--- config.mk ---
export PLATFORM = ihp-sg13g2
export DESIGN_NAME = sse_accum_ctrl
export DESIGN_NICKNAME = d
export VERILOG_FILES = /design/src/rtl/sse_pkg.sv /design/src/rtl/sse_watchdog.sv /design/src/rtl/sse_accum_ctrl.sv
export SDC_FILE = /design/constraint.sdc
export NUM_CORES = 1
export LEC_CHECK = 0
export BUFFER_PORTS_ARGS = -buffer_cell sg13g2_buf_2
export CAP_MARGIN = 10
export CORE_UTILIZATION = 30
export DETAILED_ROUTE_END_ITERATION = 6
export GPL_TIMING_DRIVEN = 0
export MAX_ROUTING_LAYER = Metal4
export PLACE_DENSITY = 0.45
export SYNTH_ARGS = -nofsm -noshare
export SYNTH_HDL_FRONTEND = slang
export SYNTH_SLANG_ARGS = --single-unit
--- constraint.sdc ---
create_clock -name i_clk -period 2.75 [get_ports i_clk]
set_input_delay 0.275 -clock i_clk [delete_from_list [all_inputs] [get_ports i_clk]]
set_output_delay 0.275 -clock i_clk [all_outputs]
set_load 0.02 [all_outputs]
--- src/rtl/sse_pkg.sv ---
// Shared definitions for the sum-of-squared-error sequencer.
//   sse_state_t     : controller state encoding
//   FP_ZERO         : IEEE-754 single-precision +0.0
//   OP_ADD / OP_SUB : adder operation select values
//   DEFAULT_TIMEOUT : default watchdog limit in cycles
package sse_pkg;

  typedef enum logic [3:0] {
    StIdle,
    StSubIssue,
    StSubWait,
    StMulIssue,
    StMulWait,
    StAccIssue,
    StAccWait,
    StDone,
    StDrain
  } sse_state_t;

  localparam logic [31:0] FP_ZERO = 32'h0000_0000;

  localparam logic OP_ADD = 1'b0;
  localparam logic OP_SUB = 1'b1;

  localparam int unsigned DEFAULT_TIMEOUT = 64;

endpackage

--- src/rtl/sse_watchdog.sv ---
// Cycle counter guarding the controller's WAIT states.
//   i_clk    : clock, rising edge
//   i_rst_n  : synchronous active-low reset
//   i_clr    : restart the count (asserted in the cycle before a WAIT state)
//   i_en     : count this cycle (asserted while in a WAIT state)
//   o_expire : high on the TIMEOUT-th consecutive enabled cycle
module sse_watchdog #(
  parameter int unsigned TIMEOUT = 64
) (
  input  logic i_clk,
  input  logic i_rst_n,
  input  logic i_clr,
  input  logic i_en,
  output logic o_expire
);

  localparam int unsigned CntW = $clog2(TIMEOUT + 1);

  logic [CntW-1:0] r_cnt;

  // The count is 0 in the first WAIT cycle, so TIMEOUT-1 marks the last allowed cycle.
  assign o_expire = i_en && (r_cnt == CntW'(TIMEOUT - 1));

  always_ff @(posedge i_clk) begin
    if (!i_rst_n) begin
      r_cnt <= '0;
    end else if (i_clr) begin
      r_cnt <= '0;
    end else if (i_en && !o_expire) begin
      r_cnt <= r_cnt + 1'b1;
    end
  end

endmodule

--- src/rtl/sse_accum_ctrl.sv ---
// Sequencer computing sum((x_i - y_i)^2) over a stream of single-precision pairs using a
// shared FP adder (subtract, then accumulate) and an external FP multiplier (square).
// One result is returned per vector, the vector being delimited by i_in_last.
//   i_clk, i_rst_n                   : clock, synchronous active-low reset
//   i_in_valid/o_in_ready            : sample pair handshake; i_in_x, i_in_y, i_in_last
//   o_out_valid/i_out_ready          : result handshake; o_out_sum, o_out_count, o_out_err
//   o_add_start/o_add_op/o_add_a/b   : adder request; i_add_ready, i_add_y result
//   o_mul_start/o_mul_a/o_mul_b      : multiplier request; i_mul_ready, i_mul_y result
//   o_busy                           : high in every state except idle
module sse_accum_ctrl
  import sse_pkg::*;
#(
  parameter int unsigned TIMEOUT = DEFAULT_TIMEOUT,
  parameter int unsigned CNT_W   = 16
) (
  input  logic             i_clk,
  input  logic             i_rst_n,
  input  logic             i_in_valid,
  output logic             o_in_ready,
  input  logic [31:0]      i_in_x,
  input  logic [31:0]      i_in_y,
  input  logic             i_in_last,
  output logic             o_out_valid,
  input  logic             i_out_ready,
  output logic [31:0]      o_out_sum,
  output logic [CNT_W-1:0] o_out_count,
  output logic             o_out_err,
  output logic             o_add_start,
  output logic             o_add_op,
  output logic [31:0]      o_add_a,
  output logic [31:0]      o_add_b,
  input  logic             i_add_ready,
  input  logic [31:0]      i_add_y,
  output logic             o_mul_start,
  output logic [31:0]      o_mul_a,
  output logic [31:0]      o_mul_b,
  input  logic             i_mul_ready,
  input  logic [31:0]      i_mul_y,
  output logic             o_busy
);

  sse_state_t       r_state;
  logic             r_last;
  logic [CNT_W-1:0] r_count;
  logic             r_err;
  logic [31:0]      r_acc;
  logic             r_acc_valid;

  logic             r_in_ready;
  logic             r_busy;
  logic             r_out_valid;
  logic [31:0]      r_out_sum;
  logic [CNT_W-1:0] r_out_count;
  logic             r_out_err;
  logic             r_add_start;
  logic             r_add_op;
  logic [31:0]      r_add_a;
  logic [31:0]      r_add_b;
  logic             r_mul_start;
  logic [31:0]      r_mul_a;
  logic [31:0]      r_mul_b;

  logic             w_in_fire;
  logic [CNT_W-1:0] w_count_inc;
  logic [31:0]      w_acc_hold;
  logic             w_wd_clr;
  logic             w_wd_en;
  logic             w_wd_expire;
  logic             w_unit_ready;
  logic             w_abort;
  logic             w_elem_end;
  logic [31:0]      w_acc_nx;
  logic             w_acc_valid_nx;

  assign w_in_fire   = i_in_valid && r_in_ready;
  assign w_count_inc = (&r_count) ? r_count : r_count + 1'b1;
  assign w_acc_hold  = r_acc_valid ? r_acc : FP_ZERO;

  assign w_wd_clr = (r_state == StSubIssue) || (r_state == StMulIssue) ||
                    (r_state == StAccIssue);
  assign w_wd_en  = (r_state == StSubWait) || (r_state == StMulWait) ||
                    (r_state == StAccWait);

  sse_watchdog #(
    .TIMEOUT (TIMEOUT)
  ) u_watchdog (
    .i_clk    (i_clk),
    .i_rst_n  (i_rst_n),
    .i_clr    (w_wd_clr),
    .i_en     (w_wd_en),
    .o_expire (w_wd_expire)
  );

  // Decode which unit result matters now and whether it completes the element. The first
  // nonzero square seeds the accumulator so the adder never sees a zero operand.
  always_comb begin
    w_unit_ready   = 1'b0;
    w_elem_end     = 1'b0;
    w_acc_nx       = r_acc;
    w_acc_valid_nx = r_acc_valid;
    case (r_state)
      StSubWait: begin
        w_unit_ready = i_add_ready;
        w_elem_end   = i_add_ready && (i_add_y[30:0] == 31'h0);
      end
      StMulWait: begin
        w_unit_ready = i_mul_ready;
        if (i_mul_ready && !r_acc_valid) begin
          w_elem_end     = 1'b1;
          w_acc_nx       = i_mul_y;
          w_acc_valid_nx = 1'b1;
        end
      end
      StAccWait: begin
        w_unit_ready = i_add_ready;
        if (i_add_ready) begin
          w_elem_end = 1'b1;
          w_acc_nx   = i_add_y;
        end
      end
      default: begin
      end
    endcase
  end

  // A unit result arriving on the expiry cycle still counts.
  assign w_abort = w_wd_expire && !w_unit_ready;

  always_ff @(posedge i_clk) begin
    if (!i_rst_n) begin
      r_state     <= StIdle;
      r_last      <= 1'b0;
      r_count     <= '0;
      r_err       <= 1'b0;
      r_acc       <= FP_ZERO;
      r_acc_valid <= 1'b0;
      r_in_ready  <= 1'b0;
      r_busy      <= 1'b0;
      r_out_valid <= 1'b0;
      r_out_sum   <= FP_ZERO;
      r_out_count <= '0;
      r_out_err   <= 1'b0;
      r_add_start <= 1'b0;
      r_add_op    <= OP_ADD;
      r_add_a     <= FP_ZERO;
      r_add_b     <= FP_ZERO;
      r_mul_start <= 1'b0;
      r_mul_a     <= FP_ZERO;
      r_mul_b     <= FP_ZERO;
    end else begin
      r_add_start <= 1'b0;
      r_mul_start <= 1'b0;

      if (w_abort) begin
        r_err <= 1'b1;
        if (r_last) begin
          r_out_valid <= 1'b1;
          r_out_sum   <= w_acc_hold;
          r_out_count <= r_count;
          r_out_err   <= 1'b1;
          r_state     <= StDone;
        end else begin
          r_in_ready <= 1'b1;
          r_state    <= StDrain;
        end
      end else if (w_elem_end) begin
        r_acc       <= w_acc_nx;
        r_acc_valid <= w_acc_valid_nx;
        if (r_last) begin
          r_out_valid <= 1'b1;
          r_out_sum   <= w_acc_valid_nx ? w_acc_nx : FP_ZERO;
          r_out_count <= r_count;
          r_out_err   <= r_err;
          r_state     <= StDone;
        end else begin
          r_in_ready <= 1'b1;
          r_busy     <= 1'b0;
          r_state    <= StIdle;
        end
      end else begin
        unique case (r_state)
          StIdle: begin
            r_in_ready <= 1'b1;
            r_busy     <= 1'b0;
            if (w_in_fire) begin
              r_last      <= i_in_last;
              r_count     <= w_count_inc;
              r_add_start <= 1'b1;
              r_add_op    <= OP_SUB;
              r_add_a     <= i_in_x;
              r_add_b     <= i_in_y;
              r_in_ready  <= 1'b0;
              r_busy      <= 1'b1;
              r_state     <= StSubIssue;
            end
          end
          StSubIssue: r_state <= StSubWait;
          StSubWait: begin
            // Zero differences are already handled as an element end above.
            if (i_add_ready) begin
              r_mul_start <= 1'b1;
              r_mul_a     <= i_add_y;
              r_mul_b     <= i_add_y;
              r_state     <= StMulIssue;
            end
          end
          StMulIssue: r_state <= StMulWait;
          StMulWait: begin
            if (i_mul_ready) begin
              r_add_start <= 1'b1;
              r_add_op    <= OP_ADD;
              r_add_a     <= r_acc;
              r_add_b     <= i_mul_y;
              r_state     <= StAccIssue;
            end
          end
          StAccIssue: r_state <= StAccWait;
          StAccWait: begin
          end
          StDone: begin
            if (i_out_ready) begin
              r_acc       <= FP_ZERO;
              r_acc_valid <= 1'b0;
              r_count     <= '0;
              r_err       <= 1'b0;
              r_out_valid <= 1'b0;
              r_out_sum   <= FP_ZERO;
              r_out_count <= '0;
              r_out_err   <= 1'b0;
              r_in_ready  <= 1'b1;
              r_busy      <= 1'b0;
              r_state     <= StIdle;
            end
          end
          StDrain: begin
            // Aborted vector: swallow pairs, still counting them, up to the last one.
            if (w_in_fire) begin
              r_count <= w_count_inc;
              if (i_in_last) begin
                r_in_ready  <= 1'b0;
                r_out_valid <= 1'b1;
                r_out_sum   <= w_acc_hold;
                r_out_count <= w_count_inc;
                r_out_err   <= r_err;
                r_state     <= StDone;
              end
            end
          end
          default: r_state <= StIdle;
        endcase
      end
    end
  end

  assign o_in_ready  = r_in_ready;
  assign o_busy      = r_busy;
  assign o_out_valid = r_out_valid;
  assign o_out_sum   = r_out_sum;
  assign o_out_count = r_out_count;
  assign o_out_err   = r_out_err;
  assign o_add_start = r_add_start;
  assign o_add_op    = r_add_op;
  assign o_add_a     = r_add_a;
  assign o_add_b     = r_add_b;
  assign o_mul_start = r_mul_start;
  assign o_mul_a     = r_mul_a;
  assign o_mul_b     = r_mul_b;

endmodule

==> results.json, run 1 <==
{
  "placed_area_sq_um": 27400,
  "final_area_sq_um": 28800,
  "area_growth_pct": 29.7,
  "status": "finished, final reports clean",
  "synth-seq-area-share_pct": 47.0,
  "skew_ns": 0.00829,
  "die_height_microns": 307,
  "dp_cells": 2136,
  "hold_viol_final": 0,
  "cts.sink_count": 213,
  "cp-start-kind": "flop",
  "drtIter0Drc": 613,
  "antenna_found_initial": 0,
  "dp_hpwl_mm": 62.5,
  "p_sw_mw": 1.79,
  "cts_buffers": 32,
  "power.internal_mw": 6.50,
  "hold_class": "in2reg",
  "clk_pin_slew_ns": 0.03,
  "drt_wl_total_mm": 74.3,
  "final_max_slew_viol_count": 0,
  "layout_setup_ws_ns": 0.238,
  "synth_ff_type": "dfrbpq_1",
  "p_seq_share_pct": 55.0,
  "rsz0062_at_grt": "no",
  "cp_common_cell": "buf_1",
  "die_w_microns": 307,
  "gp_congestion": 0.726,
  "grt-ovfl-total": 0,
  "core_area_sq_um": 72900,
  "nets": 2305,
  "nWellTaps": 0,
  "h-tree-depth": 2,
  "cap_violations": 0,
  "cts_hold_buffers": 0,
  "synthTopCellsByArea": "dfrbpq_1, a21oi_1, nor2_1, nand2_1, buf_1",
  "syn_area_sq_um": 22200,
  "drt-metal2-wl_mm": 37.9,
  "synth_common_cells": "a21oi_1, dfrbpq_1, nor2_1, nand2_1, buf_1",
  "metal3WireLength_mm": 34.8,
  "crit_required_ns": 2.93,
  "yosysTopAreaCell": "dfrbpq_1",
  "start_util_pct": 30.5,
  "slowest_stage": "buf_1",
  "ant_nets": 0,
  "row_count": 71,
  "powerDensity_nw_per_um2": 288,
  "vdd_drop_max_v": 0.00424,
  "grt_pass1_vias": 13100,
  "metal4_length_mm": 1.58,
  "clock_power_share_pct": 31.4,
  "drtPass1Iterations": 4,
  "fin_crit_sh_pct": 91.3,
  "endpoint_kind": "flop",
  "antenna_cells": 0,
  "dpl_worst_slack_ns": -0.0743,
  "leakagePower_nw": 2860,
  "drcViolationCount": 0,
  "dr_total_vias": 12300,
  "finish.utilization_pct": 39.5,
  "drt-wirelength-per-cell_microns": 34.2,
  "synth_warnings": 1,
  "power.share.switching_pct": 21.6,
  "min_period_ns": 2.51,
  "synth.distinct_cells": 38,
  "numPortBuffers": 315,
  "synth_top_area_share_pct": 47.0,
  "vias_per_cell": 5.68,
  "crit_arrival_ns": 2.69,
  "comb_power_share_pct": 13.7,
  "clk_latency_ns": 0.32,
  "grt_max_degree": 9,
  "grt_first_pass_wirelength_mm": 105,
  "crit_type": "reg2reg",
  "relSlewSlack_pct": 85.1,
  "path_delay_family": "buffers and inverters",
  "instances_no_fill": 2170,
  "avgSynthCellArea_sq_um": 14.8,
  "reg2reg_setup_slack_ns": 0.24,
  "max_freq_ghz": 0.398,
  "worstMarginPinSlew_ns": 0.374,
  "postSynthCellCount": 1501,
  "finalSetupViolCount": 0,
  "io_pins": 318,
  "clock_path_buffers": 3,
  "drv_fanout": 0,
  "critPathMaxFanout": 8,
  "cpPeakStageDelay_ns": 0.23,
  "cts-root-buf": "buf_8",
  "drive_gt1_share_pct": 21.1,
  "dieArea_sq_um": 94300,
  "path_buf_inv": 9,
  "synth_most_common_cell": "a21oi_1",
  "ys_ff_latch": 213,
  "path_cells": "buf_4 -> buf_1 -> nor2b_1 -> nand3_1 -> buf_1 -> buf_1 -> o21ai_1 -> a21o_1 -> a221oi_1 -> buf_4 -> buf_16 -> buf_1 -> buf_8 -> buf_1 -> nor2_2 -> nor3_2",
  "cts_tree": "built",
  "grt_use_total_pct": 13.9
}
layer usage:
layer / vias to the layer above / track usage (%) / part of all wire (%)
Metal5: - / - / 0
Metal4: 0 / 0.113 / 2.1
Metal3: 233 / 17.1 / 47
Metal2: 5756 / 23.6 / 51
Metal1: 6336 / - / -
per-stage QoR:
stage / total power, mW / TNS, ns / hold WS, ns
CTS: 8.33 / 0 / 0.181
global route: 8.58 / 0 / 0.185
finish: 8.29 / 0 / 0.212
floorplan: 5.18 / 0 / 0.272
global placement: 5.66 / 0 / 0.284
detailed placement: 5.74 / -0.500 / 0.291
power groups by stage:
stage | clock network, mW | registers, mW | logic [mW]
floorplan | 0 | 4.68 | 0.493
global placement | 0 | 4.59 | 1.07
detailed placement | 0 | 4.59 | 1.14
CTS | 2.63 | 4.56 | 1.14
global route | 2.74 | 4.57 | 1.26
finish | 2.60 | 4.56 | 1.13
kinds of logic (layout without fill, tap and decap cells):
logic type             after synthesis  in the layout  synth area share (%)
AO/OA/AOI/OAI                      389            389                  17.4
XOR/XNOR                             7              7                 0.458
buffers and inverters              251            708                  8.59
flip-flops                         213            213                  47.0
multiplexers                        35             35                  2.86
other                                1            213                0.0327
AND/OR/NAND/NOR                    605            605                  23.7
worst paths after layout:
| path | startpoint | endpoint | depth (start not counted) |
|---|---|---|---|
| worst max register to register | r_state[1] | o_out_sum[26] | 16 |
| worst min-delay path | i_in_y[6] | o_add_b[6] | 5 |
| worst max-delay path | r_state[1] | o_out_sum[26] | 16 |
| worst min register to register | u_watchdog.r_cnt[6] | u_watchdog.r_cnt[6] | 1 |
tightest hold or removal path, delay by kind of cell:
kind / cells / cell delay [ns]
compound gates: 2 / 0.10
simple gates: 2 / 0.06
buf+inv: 1 / 0.06
cells in the final DEF, fill, tap and decap left out, types with 29 or more instances in the layout:
| cell type | instances |
|---|---|
| nor2_2 | 29 |
| dfrbpq_1 | 213 |
| buf_1 | 241 |
| inv_1 | 82 |
| o21ai_1 | 48 |
| and2_1 | 54 |
| buf_2 | 338 |
| a21oi_1 | 248 |
| buf_16 | 30 |
| a22oi_1 | 44 |
| nand2_1 | 158 |
| nor2_1 | 207 |
| a221oi_1 | 38 |
| nand3_1 | 32 |
| nor3_2 | 29 |
| tiehi | 213 |
| mux2_1 | 35 |
layout make-up:
cell class,instances,area (sq um)
timing repair buffer,423,3640
fill,4800,44100
tie,213,1550
inverter,82,446
buffer,169,1460
clock buffer,34,1410
sequential,213,10400
multi-input combinational,1036,9870
state kept, by name, summed over array words and instances (netlist names), 4 cells and up:
| register | count |
|---|---|
| o_add_a | 32 |
| o_add_b | 32 |
| o_mul_b | 32 |
| o_out_count | 16 |
| o_out_sum | 32 |
| r_acc | 32 |
| r_count | 16 |
| r_state | 4 |
| u_watchdog.r_cnt | 7 |
repair_timing:
action / CTS / global route
gates resized for setup: 0 / 1
setup buffers: 0 / 0
hold endpoints to repair: 0 / 0
setup endpoints to repair: 0 / 1
Power figures use the tool's default switching activity.
==> inputs of run 2 (changes only) <==
RECOVER_POWER = 100   (was default)
==> run 2 against run 1 <==
Effect of this change: first-iteration DRC count down 3.3%; clock power about the same; sequential share of layout area up 0.67 points; largest cell class unchanged; sequential power about the same; largest power group unchanged; worst setup slack worse by 0.047 ns.
==> results.json, run 2 (same netlist as run 1, synthesis figures left out) <==
{
  "crit_arrival_ns": 2.74,
  "row_count": 71,
  "worstMarginPinSlew_ns": 0.370,
  "cts_buffers": 32,
  "relSlewSlack_pct": 85.2,
  "crit_type": "reg2reg",
  "drive_gt1_share_pct": 10.8,
  "timing.rr.end": "o_out_sum[25]",
  "io_pins": 318,
  "cp-start-kind": "flop",
  "grt_max_degree": 9,
  "hold_path.startpoint": "i_in_y[6]",
  "numPortBuffers": 315,
  "skew_ns": 0.00930,
  "fin_crit_sh_pct": 93.1,
  "cts-root-buf": "buf_8",
  "clk_latency_ns": 0.31,
  "endpoint_kind": "flop",
  "powerDensity_nw_per_um2": 291,
  "gp_congestion": 0.726,
  "ant_nets": 0,
  "status": "finished, final reports clean",
  "cap_violations": 0,
  "grt_pass1_vias": 13100,
  "grt_use_total_pct": 13.9,
  "cts_hold_buffers": 0,
  "power.internal_mw": 6.45,
  "rsz0062_at_grt": "no",
  "dieArea_sq_um": 94300,
  "drtIter0Drc": 593,
  "drt-wirelength-per-cell_microns": 34.2,
  "clock_power_share_pct": 31.6,
  "final.setup.tns_ns": 0,
  "vdd_drop_max_v": 0.00575,
  "antenna_found_initial": 0,
  "final_cell_mix": "buf_1, a21oi_1, nor2_1, dfrbpq_1, tiehi",
  "crit_required_ns": 2.93,
  "dr_total_vias": 12300,
  "clock_path_buffers": 3,
  "core_area_sq_um": 72900,
  "p_sw_mw": 1.79,
  "layout_commonest_cell": "buf_1",
  "hold_viol_final": 0,
  "area_growth_pct": 27.4,
  "ff2ff_path_depth": 15,
  "cts_tree": "built",
  "min_period_ns": 2.56,
  "drtPass1Iterations": 4,
  "grt_first_pass_wirelength_mm": 105,
  "max_freq_ghz": 0.391,
  "comb_power_share_pct": 13.2,
  "hold_class": "in2reg",
  "nFillCells": 4887,
  "dp_cells": 2136,
  "power.share.switching_pct": 21.7,
  "h-tree-depth": 2,
  "nWellTaps": 0,
  "final_max_slew_viol_count": 0,
  "finalSetupViolCount": 0,
  "vias_per_cell": 5.67,
  "antenna_cells": 0,
  "critPathMaxFanout": 8,
  "drcViolationCount": 0,
  "grt-ovfl-total": 0,
  "dp_hpwl_mm": 62.5,
  "r2r-start": "r_state[1]",
  "nets": 2305,
  "clk_pin_slew_ns": 0.03,
  "start_util_pct": 30.5,
  "drt_wl_total_mm": 74.2,
  "die_w_microns": 307,
  "leakagePower_nw": 2870,
  "hold_end": "o_add_b[6]",
  "p_seq_share_pct": 55.2,
  "min_delay_path_depth": 5,
  "reg2reg_setup_slack_ns": 0.19,
  "instances_no_fill": 2170,
  "cts.sink_count": 213,
  "die_height_microns": 307,
  "drv_fanout": 0
}
-- run 2: cell count changes in the layout (fill, tap and decap cells not counted), moves of 2 or more --
cell,change
buf_1,+199
buf_2,-196
nor2_1,+13
nor2_2,-13
nor3_1,+6
nor3_2,-6
buf_4,-2
-- run 2: cell type report --
| type | instances | area, sq um | area share [%] |
|---|---|---|---|
| flip-flops and latches | 213 | 10400 | 36.9 |
| multi-input cells | 1036 | 9760 | 34.5 |
| plain buffers | 169 | 1380 | 4.87 |
| tie cells | 213 | 1550 | 5.47 |
| repair buffers | 423 | 3310 | 11.7 |
| clock buffers | 34 | 1410 | 4.99 |
| inverters | 82 | 446 | 1.58 |
-- run 2: worst max-delay path: stages, from the launching register on --
cell           delay (ns)
dfrbpq_1             0.22
buf_4                0.12
buf_1                0.17
nor2_1               0.10
nand3_1              0.05
buf_1                0.15
nand2b_1             0.20
nor4_2               0.33
a221oi_1             0.19
buf_4                0.13
buf_16               0.08
buf_1                0.13
dlygate4sd2_1        0.27
buf_1                0.13
and2_1               0.11
nor3_2               0.06
-- run 2: power by group through the flow --
stage / clock network [mW] / logic [mW] / registers (mW)
after CTS: 2.63 / 1.14 / 4.56
after detailed placement: 0 / 1.14 / 4.59
after floorplan: 0 / 0.493 / 4.68
after global placement: 0 / 1.07 / 4.59
final: 2.60 / 1.08 / 4.55
after global routing: 2.74 / 1.22 / 4.57
-- run 2: stage by stage --
step | setup slack [ns] | cell area (sq um) | power (mW) | utilization, % | hold slack [ns]
2_1_floorplan | 1.17 | 23700 | 5.18 | - | 0.272
3_3_place_gp | 0.415 | 26600 | 5.66 | 36.5 | 0.284
3_5_place_dp | -0.0743 | 27400 | 5.74 | 37.6 | 0.291
4_1_cts | 0.162 | 28800 | 8.33 | 39.5 | 0.181
5_1_grt | 0.0215 | 28300 | 8.53 | 38.8 | 0.187
6_report | 0.191 | 28300 | 8.24 | 38.8 | 0.215
-- run 2: worst max path at each step --
stage	from	endpoint	slack, ns	cells after the start
2_1_floorplan	i_add_y[3]	o_out_sum[10]	1.17	10
3_3_place_gp	i_add_y[3]	o_out_sum[7]	0.42	10
3_5_place_dp	i_add_y[3]	o_out_sum[26]	-0.07	13
4_1_cts	r_state[3]	o_add_a[28]	0.16	14
5_1_grt	r_state[3]	o_add_a[28]	0.02	14
6_report	r_state[1]	o_out_sum[25]	0.19	15
-- run 2: what timing repair did --
action / in CTS / in global routing
setup buffers: 0 / 0
resized for setup: 0 / 1
setup endpoints to repair: 0 / 1
-- run 2: per-layer routing --
metal   vias to the layer above  global-route usage (%)  routed length, microns
Metal1                     6334                       -                       -
Metal2                     5723                    23.6                   37500
Metal3                      239                    17.1                   34900
Metal4                        0                   0.113                    1780
Metal5                        -                       -                       0
==> inputs of run 3 (changes only) <==
==> constraint.sdc (replaced) <==
create_clock -name i_clk -period 2.75 [get_ports i_clk]
set_input_delay 0.55 -clock i_clk [delete_from_list [all_inputs] [get_ports i_clk]]
set_output_delay 0.55 -clock i_clk [all_outputs]
set_load 0.02 [all_outputs]
==> run 3 against run 2 <==
Effect of this change: register-to-register slack hardly changed; first-iteration DRC count fell by 3.7%; maximum frequency up 0.29%; highest routed layer unchanged.
==> results.json, run 3 (same netlist as run 1, synthesis figures left out) <==
{
  "clock_path_buffers": 3,
  "die_w_microns": 307,
  "metal4_length_mm": 1.57,
  "power_mw": 8.24,
  "metal3WireLength_mm": 34.9,
  "drt-metal2-wl_mm": 37.8,
  "hold_end": "u_watchdog.r_cnt[6]",
  "cts-root-buf": "buf_8",
  "grt_use_total_pct": 13.9,
  "finish.utilization_pct": 38.8,
  "grt_pass1_vias": 13100,
  "cp-start-kind": "flop",
  "clk_pin_slew_ns": 0.03,
  "ff2ff_path_depth": 15,
  "row_count": 71,
  "area_growth_pct": 27.5,
  "whs_ns": 0.293,
  "dp_hpwl_mm": 62.5,
  "antenna_cells": 0,
  "cts_hold_buffers": 0,
  "dpl_worst_slack_ns": -0.349,
  "start_util_pct": 30.5,
  "drt_wl_total_mm": 74.2,
  "timing.rr.end": "o_out_sum[25]",
  "leakagePower_nw": 2860,
  "hold_path.startpoint": "u_watchdog.r_cnt[6]",
  "gp_congestion": 0.726,
  "reg2reg_setup_slack_ns": 0.20,
  "critPathMaxFanout": 8,
  "nets": 2307,
  "powerDensity_nw_per_um2": 291,
  "drtIter0Drc": 571,
  "vias_per_cell": 5.65,
  "drive_gt1_share_pct": 11.2,
  "final_max_slew_viol_count": 0,
  "die_height_microns": 307,
  "cts_tree": "built",
  "hold_class": "reg2reg",
  "grt_first_pass_wirelength_mm": 105,
  "drcViolationCount": 0,
  "cts.sink_count": 213,
  "drtPass1Iterations": 4,
  "nWellTaps": 0,
  "dr_total_vias": 12300,
  "max_freq_ghz": 0.392,
  "min_delay_path_depth": 1,
  "rsz0062_at_grt": "no",
  "clk_latency_ns": 0.31,
  "grt-ovfl-total": 0,
  "fin_crit_sh_pct": 92.8,
  "min_period_ns": 2.55,
  "worstMarginPinSlew_ns": 0.365,
  "final_cell_mix": "buf_1, a21oi_1, nor2_1, dfrbpq_1, tiehi",
  "numPortBuffers": 315,
  "cts_buffers": 32,
  "ant_nets": 0,
  "io_pins": 318,
  "antenna_found_initial": 0,
  "skew_ns": 0.00943,
  "drv_fanout": 0,
  "dr.max_layer_used": "Metal4",
  "dieArea_sq_um": 94300,
  "finalSetupViolCount": 0,
  "layout_setup_ws_ns": 0.198,
  "crit_arrival_ns": 2.73,
  "drt-wirelength-per-cell_microns": 34.2,
  "crit_required_ns": 2.93,
  "cap_violations": 0,
  "crit_type": "reg2reg",
  "grt_max_degree": 9,
  "relSlewSlack_pct": 85.4,
  "hold_viol_final": 0,
  "core_area_sq_um": 72900,
  "vdd_drop_max_v": 0.00575,
  "layout_commonest_cell": "buf_1",
  "status": "finished, final reports clean",
  "r2r-start": "r_state[1]",
  "endpoint_kind": "flop",
  "cp-startpoint": "r_state[1]",
  "h-tree-depth": 2
}
run 3: cell count changes in the layout (fill, tap and decap cells not counted), sizes merged:
cell  change
buf       +2
run 3: layout make-up:
class                           count  area [sq um]
Buffer                            169          1390
Multi-Input combinational cell   1036          9770
Sequential cell                   213         10400
Tie cell                          213          1550
Fill cell                        4884         44600
Clock buffer                       34          1410
Timing Repair Buffer              425          3330
Inverter                           82           446
run 3: per-stage QoR:
stage               cells  setup TNS (ns)  cell area [sq um]
finish               2172               0              28300
detailed placement   2136           -6.09              27400
floorplan            1713               0              23700
CTS                  2170               0              28800
global route         2172               0              28300
global placement     2028               0              26600
run 3: worst max path at each step:
| stage | to | slack [ns] | cells past startpoint |
|---|---|---|---|
| 3_5_place_dp | o_out_sum[26] | -0.35 | 13 |
| 2_1_floorplan | o_out_sum[10] | 0.90 | 10 |
| 5_1_grt | o_add_a[28] | 0.02 | 14 |
| 4_1_cts | o_out_sum[30] | 0.004 | 13 |
| 3_3_place_gp | o_out_sum[7] | 0.14 | 10 |
| 6_report | o_out_sum[25] | 0.20 | 15 |
run 3: power by group:
| part | internal (mW) | total [mW] | switching, mW |
|---|---|---|---|
| Clock | 1.63 | 2.60 | 0.970 |
| Combinational | 0.338 | 1.09 | 0.748 |
| Sequential | 4.48 | 4.55 | 0.0724 |
run 3: worst max-delay path, cell delays in order (launching register included):
cell           delay (ns)
dfrbpq_1             0.22
buf_4                0.12
buf_1                0.17
nor2_1               0.10
nand3_1              0.05
buf_1                0.14
nand2b_1             0.19
nor4_2               0.32
a221oi_1             0.19
buf_4                0.13
buf_16               0.08
buf_1                0.13
dlygate4sd2_1        0.27
buf_1                0.13
and2_1               0.12
nor3_2               0.06
run 3: layer usage:
metal / vias up / track usage [%]
Metal1: 6334 / -
Metal2: 5730 / 23.6
Metal3: 215 / 17.1
Metal4: 0 / 0.113
Metal5: - / -
run 3: repair_timing:
item,4_1_cts,5_1_grt
setup buffers,0,2
endpoints found under the hold margin,0,0
endpoints found under the setup margin,6,17
pin swaps,1,1
gates resized for setup,0,1
